[src/rtl/down_counter_timer_if.sv]
// Control/status bundle for down_counter_timer: load/start/stop/auto_reload in, count/tc/busy out.
interface down_counter_timer_if #(
  parameter int WIDTH = 4
);
  logic             load;
  logic [WIDTH-1:0] load_val;
  logic             start;
  logic             stop;
  logic             auto_reload;
  logic [WIDTH-1:0] count;
  logic             tc;
  logic             busy;

  modport master (
    output load, load_val, start, stop, auto_reload,
    input  count, tc, busy
  );

  modport slave (
    input  load, load_val, start, stop, auto_reload,
    output count, tc, busy
  );
endinterface

[src/rtl/down_counter_timer.sv]
// Loadable start/stop down counter with one-cycle terminal-count pulse and optional auto-reload.
// Optional tick prescaler enabled by defining DCT_PRESCALE_EN (divide ratio PRESCALE, 2..256).
module down_counter_timer #(
  parameter int WIDTH    = 4,
  parameter int PRESCALE = 4
) (
  input  logic                  clk,
  input  logic                  rst,
  down_counter_timer_if.slave   bus
);

  typedef enum logic {
    IDLE = 1'b0,
    RUN  = 1'b1
  } state_t;

  state_t           state, state_next;
  logic [WIDTH-1:0] count_q, count_next;
  logic [WIDTH-1:0] reload_q, reload_next;
  logic             tc_q, tc_next;
  logic             tick;

`ifdef DCT_PRESCALE_EN
  localparam int PW = (PRESCALE > 1) ? $clog2(PRESCALE) : 1;

  logic [PW-1:0] pre_q, pre_next;

  // Prescale phase only advances while genuinely running; load/stop or leaving RUN park it at zero.
  always_comb begin
    pre_next = '0;
    tick     = 1'b0;
    if (state == RUN && !bus.load && !bus.stop) begin
      if (pre_q == PW'(PRESCALE - 1)) begin
        tick = 1'b1;
      end else begin
        pre_next = pre_q + PW'(1);
      end
    end
  end

  always_ff @(posedge clk or negedge rst) begin
    if (!rst) begin
      pre_q <= '0;
    end else begin
      pre_q <= pre_next;
    end
  end
`else
  assign tick = (state == RUN);
`endif

  always_ff @(posedge clk or negedge rst) begin
    if (!rst) begin
      state    <= IDLE;
      count_q  <= '0;
      reload_q <= '0;
      tc_q     <= 1'b0;
    end else begin
      state    <= state_next;
      count_q  <= count_next;
      reload_q <= reload_next;
      tc_q     <= tc_next;
    end
  end

  // Priority chain: load, then stop, then start, then the running tick.
  always_comb begin
    state_next  = state;
    count_next  = count_q;
    reload_next = reload_q;
    tc_next     = 1'b0;
    if (bus.load) begin
      count_next  = bus.load_val;
      reload_next = bus.load_val;
      state_next  = IDLE;
    end else if (bus.stop) begin
      state_next = IDLE;
    end else if (bus.start && state == IDLE) begin
      if (count_q != '0) begin
        state_next = RUN;
      end
    end else if (state == RUN && tick) begin
      if (count_q > WIDTH'(1)) begin
        count_next = count_q - WIDTH'(1);
      end else if (bus.auto_reload && reload_q != '0) begin
        count_next = reload_q;
        tc_next    = 1'b1;
      end else begin
        // Terminal tick in one-shot mode; never go below zero.
        count_next = '0;
        tc_next    = 1'b1;
        state_next = IDLE;
      end
    end
  end

  assign bus.count = count_q;
  assign bus.tc    = tc_q;
  assign bus.busy  = (state == RUN);

endmodule

[src/flat_wrapper.sv]
// flat-port wrapper written by rule: the top's interface ports become plain ports
module down_counter_timer_flat 
#(
  parameter int WIDTH    = 4,
  parameter int PRESCALE = 4
)
  (clk, rst, bus_load, bus_load_val, bus_start, bus_stop, bus_auto_reload, bus_count, bus_tc, bus_busy);
  down_counter_timer_if #(.WIDTH(WIDTH)) bus_i ();
  input  logic clk;
  input  logic rst;
  input wire logic [$bits(bus_i.load)-1:0] bus_load;
  input wire logic [$bits(bus_i.load_val)-1:0] bus_load_val;
  input wire logic [$bits(bus_i.start)-1:0] bus_start;
  input wire logic [$bits(bus_i.stop)-1:0] bus_stop;
  input wire logic [$bits(bus_i.auto_reload)-1:0] bus_auto_reload;
  output wire logic [$bits(bus_i.count)-1:0] bus_count;
  output wire logic [$bits(bus_i.tc)-1:0] bus_tc;
  output wire logic [$bits(bus_i.busy)-1:0] bus_busy;
  assign bus_i.load = bus_load;
  assign bus_i.load_val = bus_load_val;
  assign bus_i.start = bus_start;
  assign bus_i.stop = bus_stop;
  assign bus_i.auto_reload = bus_auto_reload;
  assign bus_count = bus_i.count;
  assign bus_tc = bus_i.tc;
  assign bus_busy = bus_i.busy;
  down_counter_timer #(.WIDTH(WIDTH), .PRESCALE(PRESCALE)) u_core (.clk(clk), .rst(rst), .bus(bus_i));
endmodule
[config.mk]
export PLATFORM = ihp-sg13g2
export DESIGN_NAME = down_counter_timer_flat
export DESIGN_NICKNAME = d
export VERILOG_FILES = /design/src/rtl/down_counter_timer_if.sv /design/src/rtl/down_counter_timer.sv /design/src/flat_wrapper.sv
export SDC_FILE = /design/constraint.sdc
export NUM_CORES = 1
export LEC_CHECK = 0
export BUFFER_PORTS_ARGS = -buffer_cell sg13g2_buf_4
export CAP_MARGIN = 10
export CORE_AREA = 22 22 85 88
export CTS_CLUSTER_DIAMETER = 200
export DETAILED_ROUTE_END_ITERATION = 8
export DIE_AREA = 0 0 107 110
export SLEW_MARGIN = 20
export SYNTH_ARGS = -nofsm -noshare
export SYNTH_HDL_FRONTEND = slang
export SYNTH_SLANG_ARGS = --single-unit
[constraint.sdc]
create_clock -name clk -period 0.8 [get_ports clk]
set_input_delay 0.04 -clock clk [delete_from_list [all_inputs] [get_ports clk]]
set_output_delay 0.04 -clock clk [all_outputs]
set_load 0.01 [all_outputs]
==> Word level (Yosys, flattened, before mapping) <==
Cells that the tools add are included.
{ "classes": {"mul": 0, "bitwise_logic": 1, "order_cmp": 1, "div": 0, "n_reduce_logical": 6, "addsub": 1, "muxes": 18, "n_eq_ne": 3, "n_shift": 0} }
{ "ops": {"columns": ["cell", "n"], "rows": [
  ["$mux W4", 6],
  ["$mux W1", 12],
  ["$reduce_bool A4 Y1", 2],
  ["$gt A4 B1 Y1 const B", 1],
  ["$ne A2 B2 Y1 const B", 2],
  ["$ne A4 B4 Y1 const B", 1],
  ["$sub A4 B1 Y4 const B", 1],
  ["$reduce_and A3 Y1", 1],
  ["$logic_and A1 B1 Y1", 2],
  ["$reduce_bool A2 Y1", 1],
  ["$not A1 Y1", 1]
]} }
{ "word_totals": {"latchBits": 0, "input_bits": 10, "mem_bits_ro": 0, "ff_bits": 10, "mem_bits_rw": 0, "memories": 0, "word_cells": 34} }

==> Logic depth before layout (Yosys ltp) <==
Gate-level depths: netlist of the first run.
{ "depth": {"ltp_word": 8, "mapped_depth": 4, "depth_no_buf": 4} }

==> Worst setup path before layout of the first run <==
Ideal clock, no wire load.
{ "synth_timing": {"path_type": "reg-to-reg", "start": "register u_core.count_q[2], in the netlist u_core.bus.count[2]", "end": "register u_core.count_q[2], in the netlist u_core.bus.count[2]", "setup_time_ns": 0.139, "stages_incl_launch_ff": 5, "n_path_buf": 0, "path_slack_ns": -0.044, "t_arrival_ns": 0.705, "cell_sequence": "dfrbpq_1 > nor3_2 > and2_2 > a221oi_1 > a221oi_1"} }
{ "synth_between": {"elab_chain_len": 6} }
{ "synth_lines": {"columns": ["element", "line", "text"], "rows": [
  ["from (decl)", "down_counter_timer.sv:18", "logic [WIDTH-1:0] count_q, count_next;"],
  ["from (signal assigned)", "down_counter_timer.sv:60", "count_q <= count_next;"],
  ["$sub A4 B1 Y4 or $gt A4 B1 Y1 (tied branches)", "down_counter_timer.sv:84, down_counter_timer.sv:83", null],
  ["$mux W4 *", "down_counter_timer.sv:83", "if (count_q > WIDTH'(1)) begin"],
  ["$mux W4 *", "down_counter_timer.sv:82", "end else if (state == RUN && tick) begin"],
  ["$mux W4 *", "down_counter_timer.sv:78", "end else if (bus.start && state == IDLE) begin"],
  ["$mux W4 *", "down_counter_timer.sv:76", "end else if (bus.stop) begin"],
  ["$mux W4 *", "down_counter_timer.sv:72", "if (bus.load) begin"]
]} }
Mark *: on every way between the ends. The rest lies on a longest branch, timed or not. The select of a mux whose other input is x is not followed.
A chain may end at the register's enable or synchronous reset.

==> Worst setup path in the final report of the first run <==
{ "layout_timing": {"start": "register u_core.count_q[3], in the netlist u_core.bus.count[3]", "end": "register u_core.count_q[2], in the netlist u_core.bus.count[2]"} }
{ "layout_between": {"elab_chain_len": 6} }
{ "layout_lines": {"columns": ["element", "line"], "rows": [
  ["$gt A4 B1 Y1", "down_counter_timer.sv:83"],
  ["$mux W4", "down_counter_timer.sv:83"],
  ["$mux W4", "down_counter_timer.sv:82"],
  ["$mux W4", "down_counter_timer.sv:78"],
  ["$mux W4", "down_counter_timer.sv:76"],
  ["$mux W4", "down_counter_timer.sv:72"]
]} }
No other way between the ends. The select of a mux whose other input is x is not followed.

==> results of run 1 <==
[layer usage]
metal	part of all wire, %	vias up	global-route usage [%]
Metal5	0	-	0
Metal4	0.57	0	0
Metal3	45	5	4.55
Metal2	55	235	6.70
Metal1	-	270	-
[worst paths after layout]
check                                                     start                               to  slack, ns
worst max-delay path            u_core.bus.count[3]$_DFFE_PN0P_  u_core.bus.count[2]$_DFFE_PN0P_     -0.004
worst min-delay path                            bus_load_val[0]  u_core.bus.count[0]$_DFFE_PN0P_       0.05
worst max register to register  u_core.bus.count[3]$_DFFE_PN0P_  u_core.bus.count[2]$_DFFE_PN0P_     -0.004
worst min register to register   u_core.reload_q[3]$_DFFE_PN0P_  u_core.bus.count[3]$_DFFE_PN0P_       0.34
max in group asynchronous                                   rst          u_core.bus.tc$_DFF_PN0_       0.56
min in group asynchronous                                   rst  u_core.bus.count[1]$_DFFE_PN0P_       0.09
[power breakdown]
part	internal, mW	switching (mW)
Combinational	0.127	0.0943
Clock	0.0886	0.108
Sequential	0.728	0.0291
[logic make-up after synthesis]
| family | after synthesis |
|---|---|
| muxes | 3 |
| DFF | 10 |
| and+or+nand+nor | 23 |
| buffers and inverters | 7 |
| AOI/OAI and AO/OA | 12 |
[cell type report]
cell class / count / share of cell area [%]
flip-flops and latches: 10 / 36.5
multi-input cells: 38 / 33.4
repair buffers: 30 / 25.6
clock buffers: 4 / 2.53
inverters: 5 / 2.00
[critical path, delay by kind of cell (launching register included)]
family,cells,cell delay [ns]
AND/OR/NAND/NOR,2,0.24
AO/OA/AOI/OAI,2,0.22
flip-flops,1,0.21
[stage by stage]
step / util (%) / total power [mW] / area [um^2] / TNS (ns) / cells
finish: 33.7 / 1.18 / 1360 / -0.00430 / 87
global placement: 30.5 / 0.954 / 1230 / 0 / 77
global route: 33.7 / 1.23 / 1360 / -0.0954 / 87
CTS: 32.0 / 1.16 / 1290 / 0 / 84
detailed placement: 30.5 / 0.959 / 1230 / -0.00153 / 77
floorplan: - / 0.847 / 951 / -0.00834 / 55
[state kept, by name, summed over array words and instances, names as in the netlist]
name,cells
u_core.reload_q,4
u_core.bus.busy,1
u_core.bus.count,4
u_core.bus.tc,1
[layout by cell type (no fill, tap or decap)]
cell type   n
nor2_2      1
buf_2       6
nand3_1     2
inv_1       5
nand2b_1    1
buf_1      12
nor2_1      3
nor3_1      4
o21ai_1     3
a21oi_1     1
and2_1      1
a21oi_2     1
a221oi_1    3
nor2b_1     2
nor4_2      2
or2_1       1
a21o_1      1
a22oi_1     3
dfrbpq_1    6
nor3_2      2
nor2b_2     2
dfrbpq_2    4
and2_2      1
or4_2       1
buf_8       1
mux2_1      3
buf_4      15
[timing repair]
item / in CTS / in global routing
endpoints found under the hold margin: 0 / 0
gates cloned: 0 / 0
setup buffers: 3 / 3
endpoints found under the setup margin: 1 / 6
pin swaps: 1 / 3
resized for setup: 1 / 9
==> results.tsv, run 1 <==
stage	metric	value	unit
worst_setup_path	start_kind	flip-flop	
pwr	p_leak	174	nW
timing	worst_pin_slew	0.138	ns
routing	drc	0	
worst_setup_path	worstSetupPathType	flip-flop to flip-flop	
timing	finalSetupViolCount	1	
floorplan	rows	17	
timing	fin_crit	0.804	ns
clock_tree	cts_sinks	10	
timing	max_freq	1240	MHz
synthesis	synth.avg_cell_area	17.2	um^2
synthesis	synth.cell_area	945	um^2
pwr	vdd_drop_max	0.00286	V
routing	wl_metal2	1150	um
global_routing	antenna_found_initial	0	
placed_design	gp_congestion	0.472	
worst_setup_path	crit_path_frequent_cell	a221oi_1	
timing	holdWs	0.0518	ns
routing	wl	2090	um
finish	drive_gt1_share	41.4	%
floorplan	die_h	110	um
finish	fill_cells	276	
routing	wl_per_cell	24.1	um
placed_design	dp_slack	-0.00153	ns
clock_tree	root_buffer	buf_2	
timing	finalCritPeriodShare	101	%
worst_setup_path	path_max_fanout	4	
finish	multi_input_comb_area	455	um^2
synthesis	synth_area_leaders	dfrbpq_1 52%, mux2_1 5.8%, nor3_1 4.8%	
synthesis	synthTopCellsByCount	10 x dfrbpq_1, 5 x inv_1, 5 x nor3_1	
clock_tree	clk_latency	0.16	ns
timing	slew-limit-headroom	94.5	%
worst_setup_path	cp_cell_sequence	nor3_2, and2_2, a221oi_1, a221oi_1	
clock_tree	clkSlewWorstSetupHoldPaths	0.06	ns
worst_setup_path	max_stage_delay	0.21	ns
worst_setup_path	cp.arrival	0.83	ns
worst_setup_path	worst_ep_required_time	0.83	ns
clock_tree	hold_buffers	0	
floorplan	die-width	107	um
clock_tree	cts_tree	built	
run	cap_violations	0	
finish	antenna_cells_inserted	0	
timing	hold_violations	0	
clock_tree	cts_buffer_depth	2	
global_routing	grt_pass1_wl	3450	um
routing	drt_iter0_markers	42	
clock_tree	cts_max_level	1	
floorplan	tap_cells	0	
synthesis	syn_nets	65	
synthesis	synth_most_common_cell	dfrbpq_1	
worst_setup_path	ff2ff_path_depth	4	
global_routing	grt_max_degree	9	
synthesis	syn_inst	55	
synthesis	yosys.area_share.xor_xnor	0	%
finish	syn_to_final_growth	44.1	%
synthesis	muxShareOfSynthArea	5.76	%
synthesis	synth_compound_gate_area_share	14.2	%
timing	drv_fanout	0	
synthesis	synth-simple-area-share	23.4	%
synthesis	synth_top_area_cell	dfrbpq_1	
routing	drtPass1Iterations	2	
pwr	power_density	863	nW/um^2
clock_tree	cts-buffers-inserted	3	
run_status	outcome	complete, but fails checks	
run_status	violations	negative setup slack	
timing	fin_worst_skew	0.000762	ns
synthesis	synthFlopType	dfrbpq_1	
synthesis	ys_ff_latch	10	
timing	layout_setup_ws	-0.00430	ns
finish	num-nets-final	98	
floorplan	io_pins	16	
worst_setup_path	endpoint_kind	flip-flop	
finish	regArea	497	um^2
synthesis	synth_cell_types	20	
synthesis	yosysTopAreaCellShare	51.8	%
global_routing	grt-ovfl-total	0	
global_routing	grt_usage	2.76	%
floorplan	dieArea	11800	um^2
timing	report.final.slew_viol_count	0	
routing	wl_metal4	12	um
global_routing	grt_pass1_vias	544	
routing	metal3_wirelength	933	um
timing	rsz0062_at_grt	true	
routing	num_vias	510	
min_path	min_delay_path_depth	3	
worst_setup_path	slowest_stage	dfrbpq_2	
routing	detail-route-antenna-nets	0	
placed_design	portBuffers	15	
min_path	hp-class	input pin to flip-flop	
routing	via_per_inst	5.86	
synthesis	synth_comb_area_leader	simple AND/OR/NAND/NOR gates	
floorplan	start_util	23.4	%
synthesis	ys_warn_count	1	
synthesis	ys_seq_area_share	51.8	%
floorplan	core_area	4040	um^2
No activity file was read; power rests on OpenSTA's default activity.
==> run 2, diff against run 1 <==
--- a/config.mk
+++ b/config.mk
@@ -11,6 +11,7 @@
 export CTS_CLUSTER_DIAMETER = 200
 export DETAILED_ROUTE_END_ITERATION = 8
 export DIE_AREA = 0 0 107 110
+export HOLD_SLACK_MARGIN = 0.15
 export SLEW_MARGIN = 20
 export SYNTH_ARGS = -nofsm -noshare
 export SYNTH_HDL_FRONTEND = slang
==> run 2 against run 1 <==
The flow still finishes with violations (negative setup slack). Global-route usage is 0.072 points higher. Clock skew is 0.00055 ns lower. Sequential power hardly changed. Clock power hardly changed. Die area stayed put. Register-to-register slack hardly changed. Hold slack better by 0.076 ns. Core utilization is 3.2 points higher.
==> results.tsv, run 2 (synthesis results as in run 1) <==
stage	metric	value	unit
run_status	outcome	complete, but fails checks	
run_status	violations	negative setup slack	
routing	drt_iter0_markers	32	
timing	layout_setup_ws	-0.00950	ns
routing	wl	2160	um
finish	drive_gt1_share	34.7	%
global_routing	grt-ovfl-total	0	
pwr	vdd_drop_max	0.00273	V
finish	syn_to_final_growth	57.8	%
timing	slew-limit-headroom	92.3	%
clock_tree	cts_max_level	1	
timing	finalSetupViolCount	1	
timing	fin_worst_skew	0.000214	ns
routing	drc	0	
finish	final_common_cell	buf_4	
floorplan	rows	17	
clock_tree	clk_latency	0.16	ns
routing	via_per_inst	5.77	
finish	fin_util	36.9	%
pwr	p_leak	169	nW
worst_setup_path	endpoint_kind	flip-flop	
placed_design	gp_congestion	0.472	
timing	rsz0062_at_grt	true	
clock_tree	cts_tree	built	
floorplan	dieArea	11800	um^2
worst_setup_path	worstSetupPathType	flip-flop to flip-flop	
worst_setup_path	path_max_fanout	3	
worst_setup_path	start_kind	flip-flop	
min_path	hp-class	input pin to flip-flop	
floorplan	die-width	107	um
routing	num_vias	548	
routing	drtPass1Iterations	4	
worst_setup_path	worst_ep_required_time	0.83	ns
timing	report.final.slew_viol_count	0	
timing	hold_violations	0	
clock_tree	hold_buffers	10	
global_routing	grt_usage	2.83	%
global_routing	grt_max_degree	9	
timing	worst_pin_slew	0.193	ns
finish	num-nets-final	106	
routing	wl_per_cell	22.8	um
clock_tree	clkSlewWorstSetupHoldPaths	0.06	ns
worst_setup_path	ff2ff_setup_slack	-0.01	ns
placed_design	portBuffers	15	
timing	drv_fanout	0	
clock_tree	cts-buffers-inserted	3	
timing	finalCritPeriodShare	101	%
global_routing	antenna_found_initial	0	
timing	max_freq	1240	MHz
floorplan	core_area	4040	um^2
timing	holdWs	0.128	ns
timing	fin_crit	0.810	ns
clock_tree	cts_sinks	10	
finish	mostFrequentLayoutCells	15 x buf_4, 11 x buf_1, 10 x dlygate4sd3_1	
global_routing	grt_pass1_wl	3570	um
floorplan	die_h	110	um
finish	antenna_cells_inserted	0	
pwr	power_density	803	nW/um^2
floorplan	tap_cells	0	
clock_tree	cts_buffer_depth	2	
floorplan	start_util	23.4	%
clock_tree	root_buffer	buf_2	
floorplan	io_pins	16	
routing	detail-route-antenna-nets	0	
run	cap_violations	0	
global_routing	grt_pass1_vias	582	
worst_setup_path	cp.arrival	0.84	ns
-- run 2: changes by cell type in the layout (fill, tap and decap cells not counted), sizes merged --
cell,delta
dlygate4sd3,+10
buf,-2
-- run 2: layer usage --
metal | wire length (um) | track usage [%] | up-vias
Metal1 | - | - | 287
Metal2 | 1160 | 6.78 | 255
Metal3 | 988 | 4.75 | 6
Metal4 | 17 | 0 | 0
Metal5 | 0 | 0 | -
-- run 2: per-stage QoR --
step / setup WS [ns] / std cells / setup TNS (ns) / instance area [um^2] / total power [mW]
floorplan: -0.00834 / 55 / -0.00834 / 951 / 0.847
global placement: 0.0295 / 77 / 0 / 1230 / 0.954
detailed placement: -0.00153 / 77 / -0.00153 / 1230 / 0.959
CTS: 0.00221 / 94 / 0 / 1460 / 1.19
global route: -0.0474 / 95 / -0.132 / 1490 / 1.25
finish: -0.00950 / 95 / -0.00950 / 1490 / 1.20
-- run 2: path summary, 6_finish.rpt --
check / endpoint / cells past startpoint / start
worst max-delay path: u_core.bus.count[2]$_DFFE_PN0P_ / 5 / u_core.bus.count[3]$_DFFE_PN0P_
worst min-delay path: u_core.bus.count[3]$_DFFE_PN0P_ / 4 / bus_stop
worst max register to register: u_core.bus.count[2]$_DFFE_PN0P_ / 5 / u_core.bus.count[3]$_DFFE_PN0P_
worst min register to register: u_core.bus.count[3]$_DFFE_PN0P_ / 2 / u_core.reload_q[3]$_DFFE_PN0P_
max in group asynchronous: u_core.bus.tc$_DFF_PN0_ / 3 / rst
min in group asynchronous: u_core.bus.count[3]$_DFFE_PN0P_ / 2 / rst
-- run 2: worst max-delay path, cell delays in order (launching register included) --
cell and delay (ns):
dfrbpq_2 0.21, buf_1 0.11, inv_1 0.05, nor3_1 0.12, a221oi_1 0.07, a221oi_1 0.13
-- run 2: final cells by class --
cell class	count	area [um^2]
timing repair buffer	38	495
clock buffer	4	34.5
fill	269	2550
inverter	5	27.2
multi-input combinational	38	437
sequential	10	497
-- run 2: repair_timing --
action | CTS | global route
setup buffers | 3 | 1
pin swaps | 1 | 5
endpoints found under the hold margin | 16 | 2
resized for setup | 1 | 6
endpoints found under the setup margin | 1 | 6
-- run 2: power breakdown --
part	switching, mW	internal [mW]	total, mW
clock network	0.109	0.0887	0.198
registers	0.0270	0.728	0.755
logic	0.0971	0.148	0.246
total	0.233	0.965	1.20
==> run 3, diff against run 2 <==
--- a/config.mk
+++ b/config.mk
@@ -11,7 +11,7 @@
 export CTS_CLUSTER_DIAMETER = 200
 export DETAILED_ROUTE_END_ITERATION = 8
 export DIE_AREA = 0 0 107 110
-export HOLD_SLACK_MARGIN = 0.15
+export RECOVER_POWER = 25
 export SLEW_MARGIN = 20
 export SYNTH_ARGS = -nofsm -noshare
 export SYNTH_HDL_FRONTEND = slang
==> run 3 against run 2 <==
Maximum frequency rose by 0.65%. Hold slack got worse by 0.076 ns. Sequential power barely moved. Power fell by 2.0%. First-iteration DRC count rose by 31%. The flow still finishes with violations (negative setup slack). Highest routed layer unchanged. Clock skew rose by 0.00055 ns.
==> results.tsv, run 3 (synthesis results as in run 1) <==
stage	metric	value	unit
run_status	outcome	complete, but fails checks	
run_status	violations	negative setup slack	
floorplan	die_h	110	um
floorplan	start_util	23.4	%
finish	antenna_cells_inserted	0	
pwr	finalPower	1.17	mW
finish	syn_to_final_growth	43.4	%
timing	fin_worst_skew	0.000762	ns
pwr	power_density	866	nW/um^2
clock_tree	clkSlewWorstSetupHoldPaths	0.06	ns
global_routing	grt-ovfl-total	0	
finish	num-nets-final	98	
routing	num_vias	510	
timing	report.final.slew_viol_count	0	
pwr	vdd_drop_max	0.00286	V
clock_tree	root_buffer	buf_2	
worst_setup_path	path_max_fanout	4	
placed_design	dp_slack	-0.00153	ns
pwr	p_leak	174	nW
finish	multi_input_comb_area	455	um^2
finish	final_common_cell	buf_4	
floorplan	die-width	107	um
floorplan	dieArea	11800	um^2
timing	rsz0062_at_grt	true	
timing	layout_setup_ws	-0.00430	ns
finish	drive_gt1_share	40.2	%
finish	fill_cells	277	
clock_tree	cts_tree	built	
routing	drtPass1Iterations	2	
timing	drv_fanout	0	
worst_setup_path	start_kind	flip-flop	
routing	wl	2090	um
clock_tree	cts_sinks	10	
global_routing	grt_pass1_vias	544	
clock_tree	clk_latency	0.16	ns
worst_setup_path	worst_ep_required_time	0.83	ns
routing	detail-route-antenna-nets	0	
global_routing	grt_usage	2.76	%
clock_tree	hold_buffers	0	
worst_setup_path	worstSetupPathType	flip-flop to flip-flop	
routing	wl_per_cell	24.0	um
placed_design	gp_congestion	0.472	
finish	fin_util	33.5	%
timing	hold_violations	0	
min_path	hp-class	input pin to flip-flop	
timing	finalSetupViolCount	1	
finish	mostFrequentLayoutCells	14 x buf_4, 13 x buf_1, 6 x buf_2, 6 x dfrbpq_1, 5 x inv_1	
routing	drc	0	
timing	worst_pin_slew	0.215	ns
clock_tree	cts_max_level	1	
routing	drt_iter0_markers	42	
floorplan	core_area	4040	um^2
routing	via_per_inst	5.86	
global_routing	antenna_found_initial	0	
floorplan	io_pins	16	
floorplan	tap_cells	0	
global_routing	grt_pass1_wl	3450	um
timing	fin_crit	0.804	ns
worst_setup_path	endpoint_kind	flip-flop	
clock_tree	cts_buffer_depth	2	
timing	max_freq	1240	MHz
finish	regArea	497	um^2
placed_design	portBuffers	15	
timing	slew-limit-headroom	91.4	%
timing	finalCritPeriodShare	101	%
run	cap_violations	0	
floorplan	rows	17	
worst_setup_path	cp.arrival	0.83	ns
global_routing	grt_max_degree	9	
clock_tree	cts-buffers-inserted	3	
run 3: cell types whose count changed in the layout (fill, tap and decap cells not counted), sizes merged:
cell,delta
dlygate4sd3,-10
buf,+2
run 3: area by class of cell:
| class | count | share of cell area [%] |
|---|---|---|
| clock buffer | 4 | 2.54 |
| inverter | 5 | 2.01 |
| multi-input combinational | 38 | 33.6 |
| sequential | 10 | 36.7 |
| timing repair buffer | 30 | 25.2 |
run 3: power breakdown:
| group | switching, mW | internal [mW] |
|---|---|---|
| Sequential | 0.0291 | 0.728 |
| Combinational | 0.0943 | 0.125 |
| Clock | 0.108 | 0.0886 |
| Total | 0.232 | 0.942 |
run 3: final timing paths:
kind	endpoint	startpoint	slack, ns	cells past startpoint
min reg2reg	u_core.bus.count[3]$_DFFE_PN0P_	u_core.reload_q[3]$_DFFE_PN0P_	0.34	2
min in group asynchronous	u_core.bus.count[1]$_DFFE_PN0P_	rst	0.22	1
max	u_core.bus.count[2]$_DFFE_PN0P_	u_core.bus.count[3]$_DFFE_PN0P_	-0.004	4
max in group asynchronous	u_core.bus.tc$_DFF_PN0_	rst	0.43	2
min	u_core.bus.count[0]$_DFFE_PN0P_	bus_load_val[0]	0.05	3
max reg2reg	u_core.bus.count[2]$_DFFE_PN0P_	u_core.bus.count[3]$_DFFE_PN0P_	-0.004	4
run 3: critical path, stage by stage (launching register included):
cell and delay [ns]:
dfrbpq_2 0.21, nor3_2 0.10, and2_2 0.14, a221oi_1 0.08, a221oi_1 0.14
run 3: repair_timing:
| action | in CTS | in global routing |
|---|---|---|
| setup buffers | 3 | 3 |
| setup endpoints to repair | 1 | 6 |
| pin swaps | 1 | 3 |
| gates resized for setup | 1 | 9 |
run 3: metrics by stage:
step	setup TNS, ns	hold WS (ns)	cell area [um^2]	std cells
global route	-0.0954	0.0384	1360	87
finish	-0.00430	0.0518	1360	87
floorplan	-0.00834	0.137	951	55
CTS	0	0.0465	1290	84
detailed placement	-0.00153	0.225	1230	77
global placement	0	0.222	1230	77
run 3: metal layers:
layer	routed length [um]	vias up	GRT usage [%]
Metal2	1150	235	6.70
Metal4	12	0	0
Metal1	-	270	-
Metal5	0	-	0
Metal3	930	5	4.55
